==> src/rtl/neopixel_strand_engine.sv <==
// neopixel_strand_engine
//   WS2812-style strand driver. The host writes colour bytes into a frame
//   buffer of NUM_PIXELS 24-bit GRB words, then requests a transmit. The
//   engine serialises pixel 0 first, each pixel as G,R,B MSB first. Every
//   bit is a high phase followed by a low phase. A latch gap follows the
//   last bit, and then frame_done pulses for one cycle.
//
//   Optional feature macro: NEO_BRIGHTNESS_EN
//     When defined, the design adds a brightness[7:0] input. It is captured
//     when a send is accepted, and every transmitted byte is scaled by it.
//     The buffer itself is never modified.
//
// Ports
//   clock          in   system clock
//   reset          in   asynchronous, active-high
//   color_level    in   [7:0] byte to store
//   color_index    in   [1:0] 00=R, 01=B, 10=G, 11=no write
//   pixel_index    in   [PIX_W-1:0] target pixel, >= NUM_PIXELS ignored
//   load_color     in   write request (taken when ready_to_load)
//   send_it        in   transmit request (taken when ready_to_send)
//   brightness     in   [7:0] scale factor (NEO_BRIGHTNESS_EN only)
//   neo_data       out  serial strand data
//   ready_to_load  out  buffer writable (IDLE or LATCH)
//   ready_to_send  out  transmit can start (IDLE)
//   frame_done     out  one-cycle pulse when LATCH returns to IDLE
module neopixel_strand_engine #(
  parameter int NUM_PIXELS = 8,
  parameter int T1H        = 35,
  parameter int T1L        = 30,
  parameter int T0H        = 18,
  parameter int T0L        = 40,
  parameter int TRESET     = 2500,
  localparam int PIX_W     = (NUM_PIXELS > 1) ? $clog2(NUM_PIXELS) : 1
) (
  input  logic             clock,
  input  logic             reset,
  input  logic [7:0]       color_level,
  input  logic [1:0]       color_index,
  input  logic [PIX_W-1:0] pixel_index,
  input  logic             load_color,
  input  logic             send_it,
`ifdef NEO_BRIGHTNESS_EN
  input  logic [7:0]       brightness,
`endif
  output logic             neo_data,
  output logic             ready_to_load,
  output logic             ready_to_send,
  output logic             frame_done
);

  localparam int MAX_HI  = (T1H > T0H) ? T1H : T0H;
  localparam int MAX_LO  = (T1L > T0L) ? T1L : T0L;
  localparam int MAX_BIT = (MAX_HI > MAX_LO) ? MAX_HI : MAX_LO;
  localparam int MAX_T   = (MAX_BIT > TRESET) ? MAX_BIT : TRESET;
  localparam int CNT_W   = $clog2(MAX_T + 1);

  localparam logic [CNT_W-1:0] T1H_LAST    = CNT_W'(T1H - 1);
  localparam logic [CNT_W-1:0] T1L_LAST    = CNT_W'(T1L - 1);
  localparam logic [CNT_W-1:0] T0H_LAST    = CNT_W'(T0H - 1);
  localparam logic [CNT_W-1:0] T0L_LAST    = CNT_W'(T0L - 1);
  localparam logic [CNT_W-1:0] TRESET_LAST = CNT_W'(TRESET - 1);
  localparam logic [PIX_W-1:0] LAST_PIX    = PIX_W'(NUM_PIXELS - 1);
  localparam logic [PIX_W:0]   PIX_LIMIT   = (PIX_W + 1)'(NUM_PIXELS);

  typedef enum logic [1:0] {IDLE, HIGH, LOW, LATCH} state_t;

  state_t           state;
  logic [CNT_W-1:0] cnt;
  logic [4:0]       bit_cnt;
  logic [PIX_W-1:0] pix_cnt;
  logic [23:0]      shift_reg;
  logic [23:0]      frame_buf [NUM_PIXELS];

  logic             write_en;
  logic             send_accept;
  logic             last_pix;
  logic [PIX_W-1:0] next_pix;
  logic [CNT_W-1:0] high_last;
  logic [CNT_W-1:0] low_last;
  logic [23:0]      first_word;
  logic [23:0]      next_word;

`ifdef NEO_BRIGHTNESS_EN
  logic [7:0] bright_reg;

  // (level * (brightness + 1)) >> 8, so 255 passes the byte through unchanged.
  function automatic logic [7:0] scale_byte(input logic [7:0] level, input logic [7:0] b);
    logic [15:0] prod;
    prod = {8'd0, level} * ({8'd0, b} + 16'd1);
    return prod[15:8];
  endfunction

  function automatic logic [23:0] scale_word(input logic [23:0] w, input logic [7:0] b);
    return {scale_byte(w[23:16], b), scale_byte(w[15:8], b), scale_byte(w[7:0], b)};
  endfunction
`endif

  assign ready_to_load = (state == IDLE) || (state == LATCH);
  assign ready_to_send = (state == IDLE);

  // A simultaneous load wins over send, even when the load itself is a no-op.
  assign send_accept = (state == IDLE) && send_it && !load_color;
  assign write_en    = load_color && ready_to_load && (color_index != 2'b11)
                       && ({1'b0, pixel_index} < PIX_LIMIT);

  assign last_pix  = (pix_cnt == LAST_PIX);
  assign next_pix  = last_pix ? '0 : pix_cnt + 1'b1;
  assign high_last = shift_reg[23] ? T1H_LAST : T0H_LAST;
  assign low_last  = shift_reg[23] ? T1L_LAST : T0L_LAST;

  // Pixel 0 is scaled by the live brightness because the register captures
  // it on the same edge. Later pixels use the value held for this frame.
`ifdef NEO_BRIGHTNESS_EN
  assign first_word = scale_word(frame_buf[0], brightness);
  assign next_word  = scale_word(frame_buf[next_pix], bright_reg);
`else
  assign first_word = frame_buf[0];
  assign next_word  = frame_buf[next_pix];
`endif

  // Frame buffer: one byte per accepted write, the other bytes hold.
  always_ff @(posedge clock or posedge reset) begin
    if (reset) begin
      for (int i = 0; i < NUM_PIXELS; i++) frame_buf[i] <= '0;
    end else if (write_en) begin
      case (color_index)
        2'b00:   frame_buf[pixel_index][15:8]  <= color_level;
        2'b01:   frame_buf[pixel_index][7:0]   <= color_level;
        2'b10:   frame_buf[pixel_index][23:16] <= color_level;
        default: ;
      endcase
    end
  end

  // Transmit FSM. neo_data is registered and changes on the same edge as
  // the state, so each phase lasts exactly its count of cycles. The next
  // pixel is fetched directly into HIGH, so no gap cycle appears.
  always_ff @(posedge clock or posedge reset) begin
    if (reset) begin
      state      <= IDLE;
      cnt        <= '0;
      bit_cnt    <= '0;
      pix_cnt    <= '0;
      shift_reg  <= '0;
      neo_data   <= 1'b0;
      frame_done <= 1'b0;
`ifdef NEO_BRIGHTNESS_EN
      bright_reg <= '0;
`endif
    end else begin
      frame_done <= 1'b0;
      case (state)
        IDLE: begin
          if (send_accept) begin
            state     <= HIGH;
            shift_reg <= first_word;
            bit_cnt   <= 5'd23;
            pix_cnt   <= '0;
            cnt       <= '0;
            neo_data  <= 1'b1;
`ifdef NEO_BRIGHTNESS_EN
            bright_reg <= brightness;
`endif
          end
        end
        HIGH: begin
          if (cnt == high_last) begin
            state    <= LOW;
            cnt      <= '0;
            neo_data <= 1'b0;
          end else begin
            cnt <= cnt + 1'b1;
          end
        end
        LOW: begin
          if (cnt == low_last) begin
            cnt <= '0;
            if (bit_cnt != 5'd0) begin
              bit_cnt   <= bit_cnt - 5'd1;
              shift_reg <= {shift_reg[22:0], 1'b0};
              state     <= HIGH;
              neo_data  <= 1'b1;
            end else if (!last_pix) begin
              pix_cnt   <= next_pix;
              shift_reg <= next_word;
              bit_cnt   <= 5'd23;
              state     <= HIGH;
              neo_data  <= 1'b1;
            end else begin
              state <= LATCH;
            end
          end else begin
            cnt <= cnt + 1'b1;
          end
        end
        LATCH: begin
          if (cnt == TRESET_LAST) begin
            state      <= IDLE;
            cnt        <= '0;
            frame_done <= 1'b1;
          end else begin
            cnt <= cnt + 1'b1;
          end
        end
        default: state <= IDLE;
      endcase
    end
  end

endmodule
==> config.mk <==
export PLATFORM = asap7
export DESIGN_NAME = neopixel_strand_engine
export DESIGN_NICKNAME = d
export VERILOG_FILES = /design/src/rtl/neopixel_strand_engine.sv
export SDC_FILE = /design/constraint.sdc
export NUM_CORES = 1
export LEC_CHECK = 0
export BUFFER_PORTS_ARGS = -buffer_cell BUFx2_ASAP7_75t_R
export CORE_MARGIN = 1
export CORE_UTILIZATION = 45
export CORNER = TC
export CTS_CLUSTER_DIAMETER = 15
export DETAILED_ROUTE_END_ITERATION = 12
export MAX_ROUTING_LAYER = M5
export PLACE_DENSITY = 0.6
export RECOVER_POWER = 25
export REMOVE_ABC_BUFFERS = 1
export SYNTH_ARGS = -nofsm -noshare
export SYNTH_HDL_FRONTEND = slang
export SYNTH_SLANG_ARGS = --single-unit
==> constraint.sdc <==
# times in ps, capacitances in fF
create_clock -name clock -period 1050 [get_ports clock]
set_input_delay 210 -clock clock [delete_from_list [all_inputs] [get_ports clock]]
set_output_delay 210 -clock clock [all_outputs]
set_load 5 [all_outputs]
# Word-level counts from Yosys, hierarchy flattened
# Index checks and enable logic that the tools add are counted.
# totals
out_inout_bits	4
wordCells	109
ram_bits	0
mem_count	0
latch_bits	0
inputBits	17
ff_bits	240
romBits	0
# op_classes
mux	51
eq_ne	17
order_cmp	3
bitwise_logic	2
add_sub_neg	3
reduce_logical	18
n_div	0
multipliers	0
shift	0
# ops
operator	count
bitwise mux 192 bit	3
one-hot mux 192 bit (3 select lines)	1
demux 24 bit (select 3 bit)	3
two-way mux 24 bit	7
binary-select mux 24 bit (select 3 bit)	1
two-way mux 12 bit	4
one-hot mux 12 bit (4 select lines)	1
one-hot mux 24 bit (2 select lines)	1
== test 12 x 6 -> 1 bit	2
two-way mux 5 bit	4
two-way mux 16 bit	1
two-way mux 3 bit	5
adder 12 x 1 -> 12 bit (second input constant)	1
== test 12 bit (second input constant)	1
two-way mux 2 bit	6
two-way mux 6 bit	2
!= test 2 bit (second input constant)	5
one-hot mux 5 bit (2 select lines)	1
AND reduction 5 bit	2
>= comparator 4 bit (second input constant)	2
two-way mux 8 bit	1
NOT 3 -> 4 bit	2
one-hot mux 2 bit (4 select lines)	1
AND reduction 4 bit	2
19 further kinds	35

# Depth between registers and ports, before layout
# Gate-level depths: netlist (run 1).
# depth
depth_word	10
mapped_depth	9
mapped_depth_nobuf	6

# Least setup slack after synthesis (run 1)
# OpenSTA, ideal clock, no wires.
# synth_path
kind	input -> register
start	input load_color
end	register cnt[11]
stages	6
n_path_buf	0
arrival_time_ps	414.1
setup_time_ps	18.8
required_ps	1031.2
path_slack_ps	617.1
path_cell_list	INVx1 > AOI21x1 > OR5x1 > OR5x1 > XOR2x2 > AND2x2
# synth_via
elab_chain_cells	3
# synth_lines
item	line_no	source
start: declaration	40	input logic load_color,
zero test 1 bit	102	assign send_accept = (state == IDLE) && send_it && !load_color;
logical AND 1 bit	102	
!= test 2 x 1 -> 1 bit (no line)	-	
end signal: assignment	172	cnt <= cnt + 1'b1;
end signal: assignment	193	cnt <= cnt + 1'b1;
end signal: assignment	202	cnt <= cnt + 1'b1;
end: declaration	68	logic [CNT_W-1:0] cnt;
# No other way between the ends.
# A chain may end at the register's enable or synchronous reset.

==> flow_summary.json, run 1 <==
{
  "io_pins": 21,
  "critPathCapture": "first_word[4]",
  "fillers": 2160,
  "critPathCaptureType": "async pin",
  "gr-usage-all-layers_pct": 13.18,
  "clockRootBuffer": "BUFx4",
  "finalHoldViolCount": 0,
  "die_area_um2": 499.6,
  "ys.warnings.count": 1,
  "rr_worst_depth": 5,
  "power_density_nw_per_um2": 6140,
  "synth_comb_area_leader": "compound AO/OA/AOI/OAI gates",
  "worstReg2RegStart": "state[1]",
  "synth_cell_type_count": 37,
  "synth-compound-area-share_pct": 24.24,
  "grt_pass1_vias": 11195,
  "reg2reg_setup_slack_ps": 525,
  "totalWireLength_um": 4250,
  "hold_path.class": "reg2reg",
  "cts_tree": "done",
  "drive_gt1_share_pct": 21.52,
  "htreeDepth": 1,
  "critPathLaunch": "reset",
  "row_count": 75,
  "drtIter0Drc": 357,
  "viasPerCell": 7.765,
  "cts_setup_buffers": 0,
  "synth_simple_gate_area_share_pct": 20.49,
  "hold-worst-slack_ps": 56.74,
  "ys_seq_area_share_pct": 48.81,
  "post-route-min-period_ps": 613.6,
  "synthCells": 1261,
  "die_h_um": 22.35,
  "core-area_um2": 411.2,
  "slew_headroom_pct": -99.43,
  "initial_core_util_pct": 45.34,
  "vdd_drop_max_mv": 2.141,
  "tns_ps": 0,
  "drt-wirelength-per-cell_um": 2.604,
  "violations": "max-capacitance violations, max-slew violations",
  "clkTransAtPathRegs_ps": 16,
  "grt_max_degree": 92,
  "drc": 0,
  "r2r_end": "state[0]",
  "start_kind": "primary input",
  "clkLatencyLatePin_ps": 106,
  "worstMarginPinSlew_ps": 638.2,
  "max_freq_mhz": 1630,
  "timing.final.crit_share_pct": 58.44,
  "yosys.area_share.adder_pct": 0,
  "routabilityCongestion": 0.6280,
  "crit_type": "in2async",
  "synthXorXnorAreaFrac_pct": 0.4380,
  "syn-cell-area_um2": 186.4,
  "p_leak_nw": 140.4,
  "vias": 12672,
  "area_delta_synth_final_pct": 9.441,
  "cts_buffers": 31,
  "port_buffers": 20,
  "crit_fanout": 91,
  "crit_required_ps": 1181,
  "cts.sinks": 240,
  "final_cell_mix": "DFFASRHQNx1 (240), TIEHIx1 (240), AO21x1 (227), NOR2x1 (161), OA21x2 (77)",
  "cap_violations": 1,
  "rsz0062_at_grt": "false",
  "postRouteAntennaNets": 0,
  "syn_avg_cell_area_um2": 0.1478,
  "die_x_um": 22.35,
  "num-nets-final": 1476,
  "first_pass_iters": 4,
  "grt_remaining_overflow": 0,
  "largest_reg_flops": 168,
  "cts_buffer_depth": 3,
  "skew_ps": 8.366,
  "cp.arrival_ps": 744,
  "cts_hold_buf": 0,
  "n_antenna_cell": 0,
  "outcome": "finished with violations",
  "setup_viol": 0,
  "synth_seq_cells": 240,
  "finalMaxSlewViolations": 245,
  "dp_hpwl_um": 2641,
  "cts.repair.resized": 0,
  "grt_pass1_wl_um": 6451
}
-- worst min path at each step --
| stage | startpoint | end | slack, ps | cells after the start |
|---|---|---|---|---|
| 2_1_floorplan | shift_reg[11] | shift_reg[11] | 54 | 1 |
| 3_3_place_gp | shift_reg[0] | shift_reg[0] | 57 | 1 |
| 3_5_place_dp | shift_reg[8] | shift_reg[8] | 57 | 1 |
| 4_1_cts | shift_reg[8] | shift_reg[8] | 56 | 1 |
| 5_1_grt | shift_reg[0] | shift_reg[0] | 59 | 1 |
| 6_report | shift_reg[8] | shift_reg[8] | 57 | 1 |
-- where the power goes --
| part | switching (W) | internal (W) | total (W) | leakage [nW] |
|---|---|---|---|---|
| Clock | 0.000102 | 0.000169 | 0.000271 | 12.8 |
| Sequential | 0.000101 | 0.000458 | 0.000559 | 45.4 |
| Combinational | 0.000184 | 0.000238 | 0.000422 | 82.3 |
-- synth_stat cells, drive strengths merged --
cell type / number / area share (%)
TIEHI: 1 / 0.023
AO21: 231 / 11
AO211: 2 / 0.25
AND4: 11 / 0.60
OAI21: 22 / 1.4
AO31: 1 / 0.13
NAND3: 1 / 0.086
OR2: 7 / 0.33
XNOR2: 3 / 0.27
OA211: 51 / 3.2
NAND2: 63 / 3.0
NOR3: 1 / 0.086
AND2: 56 / 3.0
AOI21: 13 / 0.81
AND5: 2 / 0.22
OR4: 19 / 1.0
AND3: 60 / 2.8
XOR2: 2 / 0.17
BUF: 101 / 4.6
NOR2: 161 / 7.6
AOI22: 9 / 0.70
OA22: 20 / 1.6
OR3: 33 / 1.5
OA222: 12 / 1.1
OR5: 4 / 0.25
INV: 58 / 1.4
OA21: 77 / 4.2
DFFASRHQN: 240 / 49
-- critical path: stages --
cell   delay (ps)
BUFx2          15
INVx1         230
BUFx2         206
-- layout make-up --
cell class | count | area, um^2 | area share [%]
multi-input cells | 861 | 84.20 | 41.27
well taps | 150 | 4.374 | 2.144
flip-flops and latches | 240 | 90.98 | 44.60
tie cells | 240 | 10.50 | 5.146
inverters | 58 | 2.537 | 1.244
clock inverters | 2 | 0.1458 | 0.07147
clock buffers | 54 | 9.229 | 4.524
repair buffers | 27 | 2.041 | 1.001
-- logic make-up after synthesis --
group,Yosys count
flops,240
buf+inv,159
xor+xnor,5
compound gates,438
simple gates,418
other cells,1
-- metrics by stage --
| step | cells | worst slack [ps] | power [W] | area (um^2) | utilization [%] |
|---|---|---|---|---|---|
| floorplan | 1399 | 178.8 | 0.0009284 | 188.2 | - |
| global placement | 1576 | 525.0 | 0.0009787 | 194.8 | 47.38 |
| detailed placement | 1576 | 520.2 | 0.0009819 | 194.8 | 47.38 |
| CTS | 1632 | 527.2 | 0.001252 | 204.2 | 49.66 |
| global route | 1632 | 400.2 | 0.001293 | 204.0 | 49.62 |
| finish | 1632 | 436.4 | 0.001253 | 204.0 | 49.62 |
-- per-layer routing --
metal	routed length, um	part of all wire (%)	GRT usage, %	vias up
M2	1703	40	25.46	7382
M1	-	-	-	4529
M4	368	8.7	1.910	69
M3	2090	49	20.54	692
M6	0	0	-	0
M5	88	2.1	1.592	0
M7	0	0	-	-
Note: power is estimated with default switching activity, not from simulation.
==> inputs of run 2 (changes only) <==
==> constraint.sdc (replaced) <==
# times in ps, capacitances in fF
create_clock -name clock -period 630 [get_ports clock]
set_input_delay 126 -clock clock [delete_from_list [all_inputs] [get_ports clock]]
set_output_delay 126 -clock clock [all_outputs]
set_load 5 [all_outputs]
==> flow_summary.json, run 2 (synthesis gave the netlist of run 1 again) <==
{
  "hold-worst-slack_ps": 57.75,
  "drc": 0,
  "power_density_nw_per_um2": 9984,
  "final_cell_mix": "DFFASRHQNx1 (240), TIEHIx1 (240), AO21x1 (227), NOR2x1 (161), OA21x2 (77)",
  "rr_worst_depth": 5,
  "max_stage_delay_ps": 211,
  "cap_violations": 1,
  "gr-usage-all-layers_pct": 13.38,
  "violations": "max-capacitance violations, max-slew violations",
  "dp_hpwl_um": 2751,
  "finalHoldViolCount": 0,
  "slowest_stage": "BUFx2",
  "worstMarginPinSlew_ps": 534.9,
  "num-nets-final": 1479,
  "r2r_end": "bit_cnt[2]",
  "first_pass_iters": 4,
  "post-route-min-period_ps": 510.6,
  "cts.sinks": 240,
  "critPathLaunch": "reset",
  "htreeDepth": 1,
  "crit_top_cell": "BUFx2",
  "row_count": 75,
  "n_antenna_cell": 0,
  "clkTransAtPathRegs_ps": 16,
  "crit_type": "in2async",
  "grt_pass1_vias": 11001,
  "cts_setup_buffers": 0,
  "crit_required_ps": 761,
  "whs_path_depth": 1,
  "die_area_um2": 499.6,
  "setup_viol": 0,
  "viasPerCell": 7.822,
  "critPathCaptureType": "async pin",
  "clkLatencyLatePin_ps": 106,
  "grt_pass1_wl_um": 6557,
  "p_leak_nw": 138.2,
  "vias": 12758,
  "postRouteAntennaNets": 0,
  "outcome": "finished with violations",
  "multiInputGateArea_um2": 84.20,
  "fin_util_pct": 49.25,
  "fillers": 2166,
  "totalWireLength_um": 4342,
  "rsz0062_at_grt": "false",
  "io_pins": 21,
  "largest_reg_flops": 168,
  "crit_fanout": 89,
  "grt_max_degree": 90,
  "core-area_um2": 411.2,
  "cp_cell_sequence": "BUFx2, INVx1, BUFx2",
  "seqCellArea_um2": 90.98,
  "cp.arrival_ps": 642,
  "die_x_um": 22.35,
  "timing.final.crit_share_pct": 81.04,
  "worstReg2RegStart": "bit_cnt[0]",
  "clockRootBuffer": "BUFx4",
  "cts_tree": "done",
  "drtIter0Drc": 346,
  "max_freq_mhz": 1959,
  "cts.repair.resized": 0,
  "initial_core_util_pct": 45.34,
  "tns_ps": 0,
  "cts_buffer_depth": 3,
  "cts_buffers": 30,
  "slew_headroom_pct": -67.16,
  "routabilityCongestion": 0.6395,
  "start_kind": "primary input",
  "critPathCapture": "frame_buf[87]",
  "reg2reg_setup_slack_ps": 162,
  "cts_hold_buf": 0,
  "hold_path.class": "reg2reg",
  "area_delta_synth_final_pct": 8.635,
  "vdd_drop_max_mv": 2.754,
  "skew_ps": 9.993,
  "grt_remaining_overflow": 0,
  "finalMaxSlewViolations": 150,
  "drive_gt1_share_pct": 21.47,
  "drt-wirelength-per-cell_um": 2.662,
  "port_buffers": 20,
  "die_h_um": 22.35
}
-- run 2: metal layers --
layer / track usage, % / routed length, um / vias up
M7: - / 0 / -
M6: - / 0 / 0
M5: 1.888 / 90 / 0
M4: 1.787 / 366 / 77
M3: 20.23 / 2100 / 671
M2: 26.51 / 1785 / 7480
M1: - / - / 4530
-- run 2: cell type report --
cell class,instances,share of cell area (%)
Sequential cell,240,44.93
Multi-Input combinational cell,861,41.58
Tie cell,240,5.184
Clock buffer,51,3.722
Tap cell,150,2.160
Inverter,58,1.253
Timing Repair Buffer,31,1.174
-- run 2: how the worst min path moves through the flow --
| stage | from | to | slack [ps] |
|---|---|---|---|
| 2_1_floorplan | shift_reg[11] | shift_reg[11] | 54 |
| 5_1_grt | shift_reg[10] | shift_reg[10] | 59 |
| 3_3_place_gp | shift_reg[11] | shift_reg[11] | 57 |
| 6_report | bit_cnt[4] | bit_cnt[4] | 58 |
| 4_1_cts | reset | frame_buf[139] | 49 |
| 3_5_place_dp | bit_cnt[4] | bit_cnt[4] | 58 |
-- run 2: stage by stage --
step | cells | power, W | setup slack (ps) | instance area (um^2)
after global routing | 1631 | 0.002088 | 104.0 | 202.5
after CTS | 1631 | 0.002022 | 168.0 | 202.6
after floorplan | 1399 | 0.001547 | -157.2 | 188.2
final | 1631 | 0.002022 | 119.4 | 202.5
after detailed placement | 1580 | 0.001641 | 166.9 | 195.1
after global placement | 1580 | 0.001635 | 174.1 | 195.1
-- run 2: power by group --
group,switching (W),internal (W)
logic,0.000309,0.000398
registers,0.000169,0.000763
clock network,0.000162,0.000221
total,0.000640,0.00138
-- run 2: worst max-delay path, delay by kind of cell --
family / cells / cell delay (ps)
buffers and inverters: 3 / 431
==> inputs of run 3 (changes only) <==
--- a/config.mk
+++ b/config.mk
@@ -12,7 +12,7 @@
 export CTS_CLUSTER_DIAMETER = 15
 export DETAILED_ROUTE_END_ITERATION = 12
 export MAX_ROUTING_LAYER = M5
-export PLACE_DENSITY = 0.6
+export PLACE_DENSITY = 0.62
 export RECOVER_POWER = 25
 export REMOVE_ABC_BUFFERS = 1
 export SYNTH_ARGS = -nofsm -noshare
==> constraint.sdc (replaced) <==
# times in ps, capacitances in fF
create_clock -name clock -period 465 [get_ports clock]
set_input_delay 93 -clock clock [delete_from_list [all_inputs] [get_ports clock]]
set_output_delay 93 -clock clock [all_outputs]
set_load 5 [all_outputs]
==> flow_summary.json, run 3 (synthesis gave the netlist of run 1 again) <==
{
  "p_int_w": 0.001897,
  "drtIter0Drc": 328,
  "swShare_pct": 31.49,
  "fin_util_pct": 49.77,
  "totalWireLength_um": 4277,
  "wl_m4_um": 352,
  "worstReg2RegStart": "pix_cnt[1]",
  "final_cell_mix": "DFFASRHQNx1 (240), TIEHIx1 (240), AO21x1 (227), NOR2x1 (161), OA21x2 (77)",
  "postRouteAntennaNets": 0,
  "grt_pass1_wl_um": 6504,
  "route.m3.wl_um": 2069,
  "grt_max_degree": 76,
  "cts_tree": "done",
  "timing.final.crit_share_pct": 90.83,
  "cts_setup_buffers": 0,
  "hold_path.class": "in2reg",
  "vias": 12825,
  "cts_buffer_depth": 3,
  "cts.repair.resized": 0,
  "gr-usage-all-layers_pct": 13.23,
  "cts_buffers": 31,
  "final_cells": 1651,
  "m2Wirelength_um": 1768,
  "num-nets-final": 1496,
  "die_x_um": 22.35,
  "place_inst": 1596,
  "cts_hold_buf": 0,
  "crit_fanout": 70,
  "port_buffers": 20,
  "row_count": 75,
  "crit_required_ps": 590,
  "cts.sinks": 240,
  "clkLatencyLatePin_ps": 106,
  "slew_headroom_pct": -111.9,
  "drc": 0,
  "dp_hpwl_um": 2752,
  "area_delta_synth_final_pct": 9.777,
  "finalHoldViolCount": 0,
  "die_area_um2": 499.6,
  "place_ws_ps": 88.96,
  "tns_ps": 0,
  "r2r_end": "bit_cnt[1]",
  "worstMarginPinSlew_ps": 678.1,
  "io_pins": 21,
  "first_pass_iters": 4,
  "drt-wirelength-per-cell_um": 2.591,
  "p_total_w": 0.002769,
  "viasPerCell": 7.768,
  "max_freq_mhz": 2368,
  "outcome": "finished with violations",
  "whs_path_depth": 4,
  "skew_ps": 7.961,
  "cp.arrival_ps": 547,
  "power_density_nw_per_um2": 13530,
  "die_h_um": 22.35,
  "min_from": "send_it",
  "combPwrFrac_pct": 35.3,
  "violations": "max-capacitance violations, max-slew violations",
  "seqPwrFrac_pct": 45.3,
  "critPathCaptureType": "async pin",
  "initial_core_util_pct": 45.34,
  "reg2reg_setup_slack_ps": 80,
  "htreeDepth": 1,
  "p_switching_w": 0.0008719,
  "finalMaxSlewViolations": 71,
  "vdd_drop_max_mv": 4.516,
  "rr_worst_depth": 6,
  "largest_reg_flops": 168,
  "n_antenna_cell": 0,
  "drive_gt1_share_pct": 22.52,
  "crit_type": "in2async",
  "grt_pass1_vias": 11061,
  "clockRootBuffer": "BUFx4",
  "grt_remaining_overflow": 0,
  "p_leak_nw": 142.1,
  "hold_end": "cnt[1]",
  "post-route-min-period_ps": 422.4,
  "layout_setup_ws_ps": 42.62,
  "top_layer_used": "M5",
  "routabilityCongestion": 0.6116,
  "setup_viol": 0,
  "pwr-share-clk_pct": 19.4,
  "rsz0062_at_grt": "false",
  "cap_violations": 1,
  "clkTransAtPathRegs_ps": 15,
  "core-area_um2": 411.2,
  "start_kind": "primary input"
}
[run 3: changes by cell type in the layout (fill, tap and decap cells not counted)]
cell    change
BUFx10      +3
BUFx2       -1
BUFx3      +15
BUFx6f      +2
BUFx8       -1
INVx3       +1
INVx4       +1
[run 3: critical path: stages]
cell,delay [ps]
BUFx2,15
INVx1,227
BUFx6f,98
[run 3: area by class of cell]
class                   instances  area [um^2]
well taps                     150        4.374
multi-input cells             861        84.20
inverters                      58        2.537
fillers                      2122        206.5
repair buffers                 47        4.039
clock inverters                 2       0.1604
flip-flops and latches        240        90.98
clock buffers                  53        7.844
tie cells                     240        10.50
[run 3: metal layers]
layer / global-route usage (%) / vias to the layer above
M2: 26.24 / 7455
M6: - / 0
M1: - / 4567
M3: 20.35 / 738
M7: - / -
M5: 1.568 / 0
M4: 1.556 / 65
[run 3: through the flow]
stage               area [um^2]  hold WS [ps]
floorplan                 188.2         54.32
global placement          196.7         56.92
detailed placement        196.7         56.98
CTS                       204.7         22.88
global route              204.6         44.91
finish                    204.6         51.29
[run 3: worst max-delay path by stage]
stage | startpoint | endpoint | slack, ps | depth (start not counted)
4_1_cts | state[0] | ready_to_load | 70 | 2
2_1_floorplan | pix_cnt[1] | shift_reg[15] | -302 | 6
5_1_grt | reset | frame_buf[19] | 40 | 3
6_report | reset | frame_buf[83] | 43 | 3
3_3_place_gp | pix_cnt[1] | bit_cnt[1] | 96 | 6
3_5_place_dp | pix_cnt[1] | bit_cnt[1] | 89 | 6
[run 3: power groups by stage]
stage | clock network, W | registers (W) | logic (W)
2_1_floorplan | 0 | 0.00125 | 0.000850
3_3_place_gp | 0 | 0.00127 | 0.000961
3_5_place_dp | 0 | 0.00126 | 0.000970
4_1_cts | 0.000544 | 0.00125 | 0.000973
5_1_grt | 0.000565 | 0.00127 | 0.00103
6_report | 0.000537 | 0.00125 | 0.000977
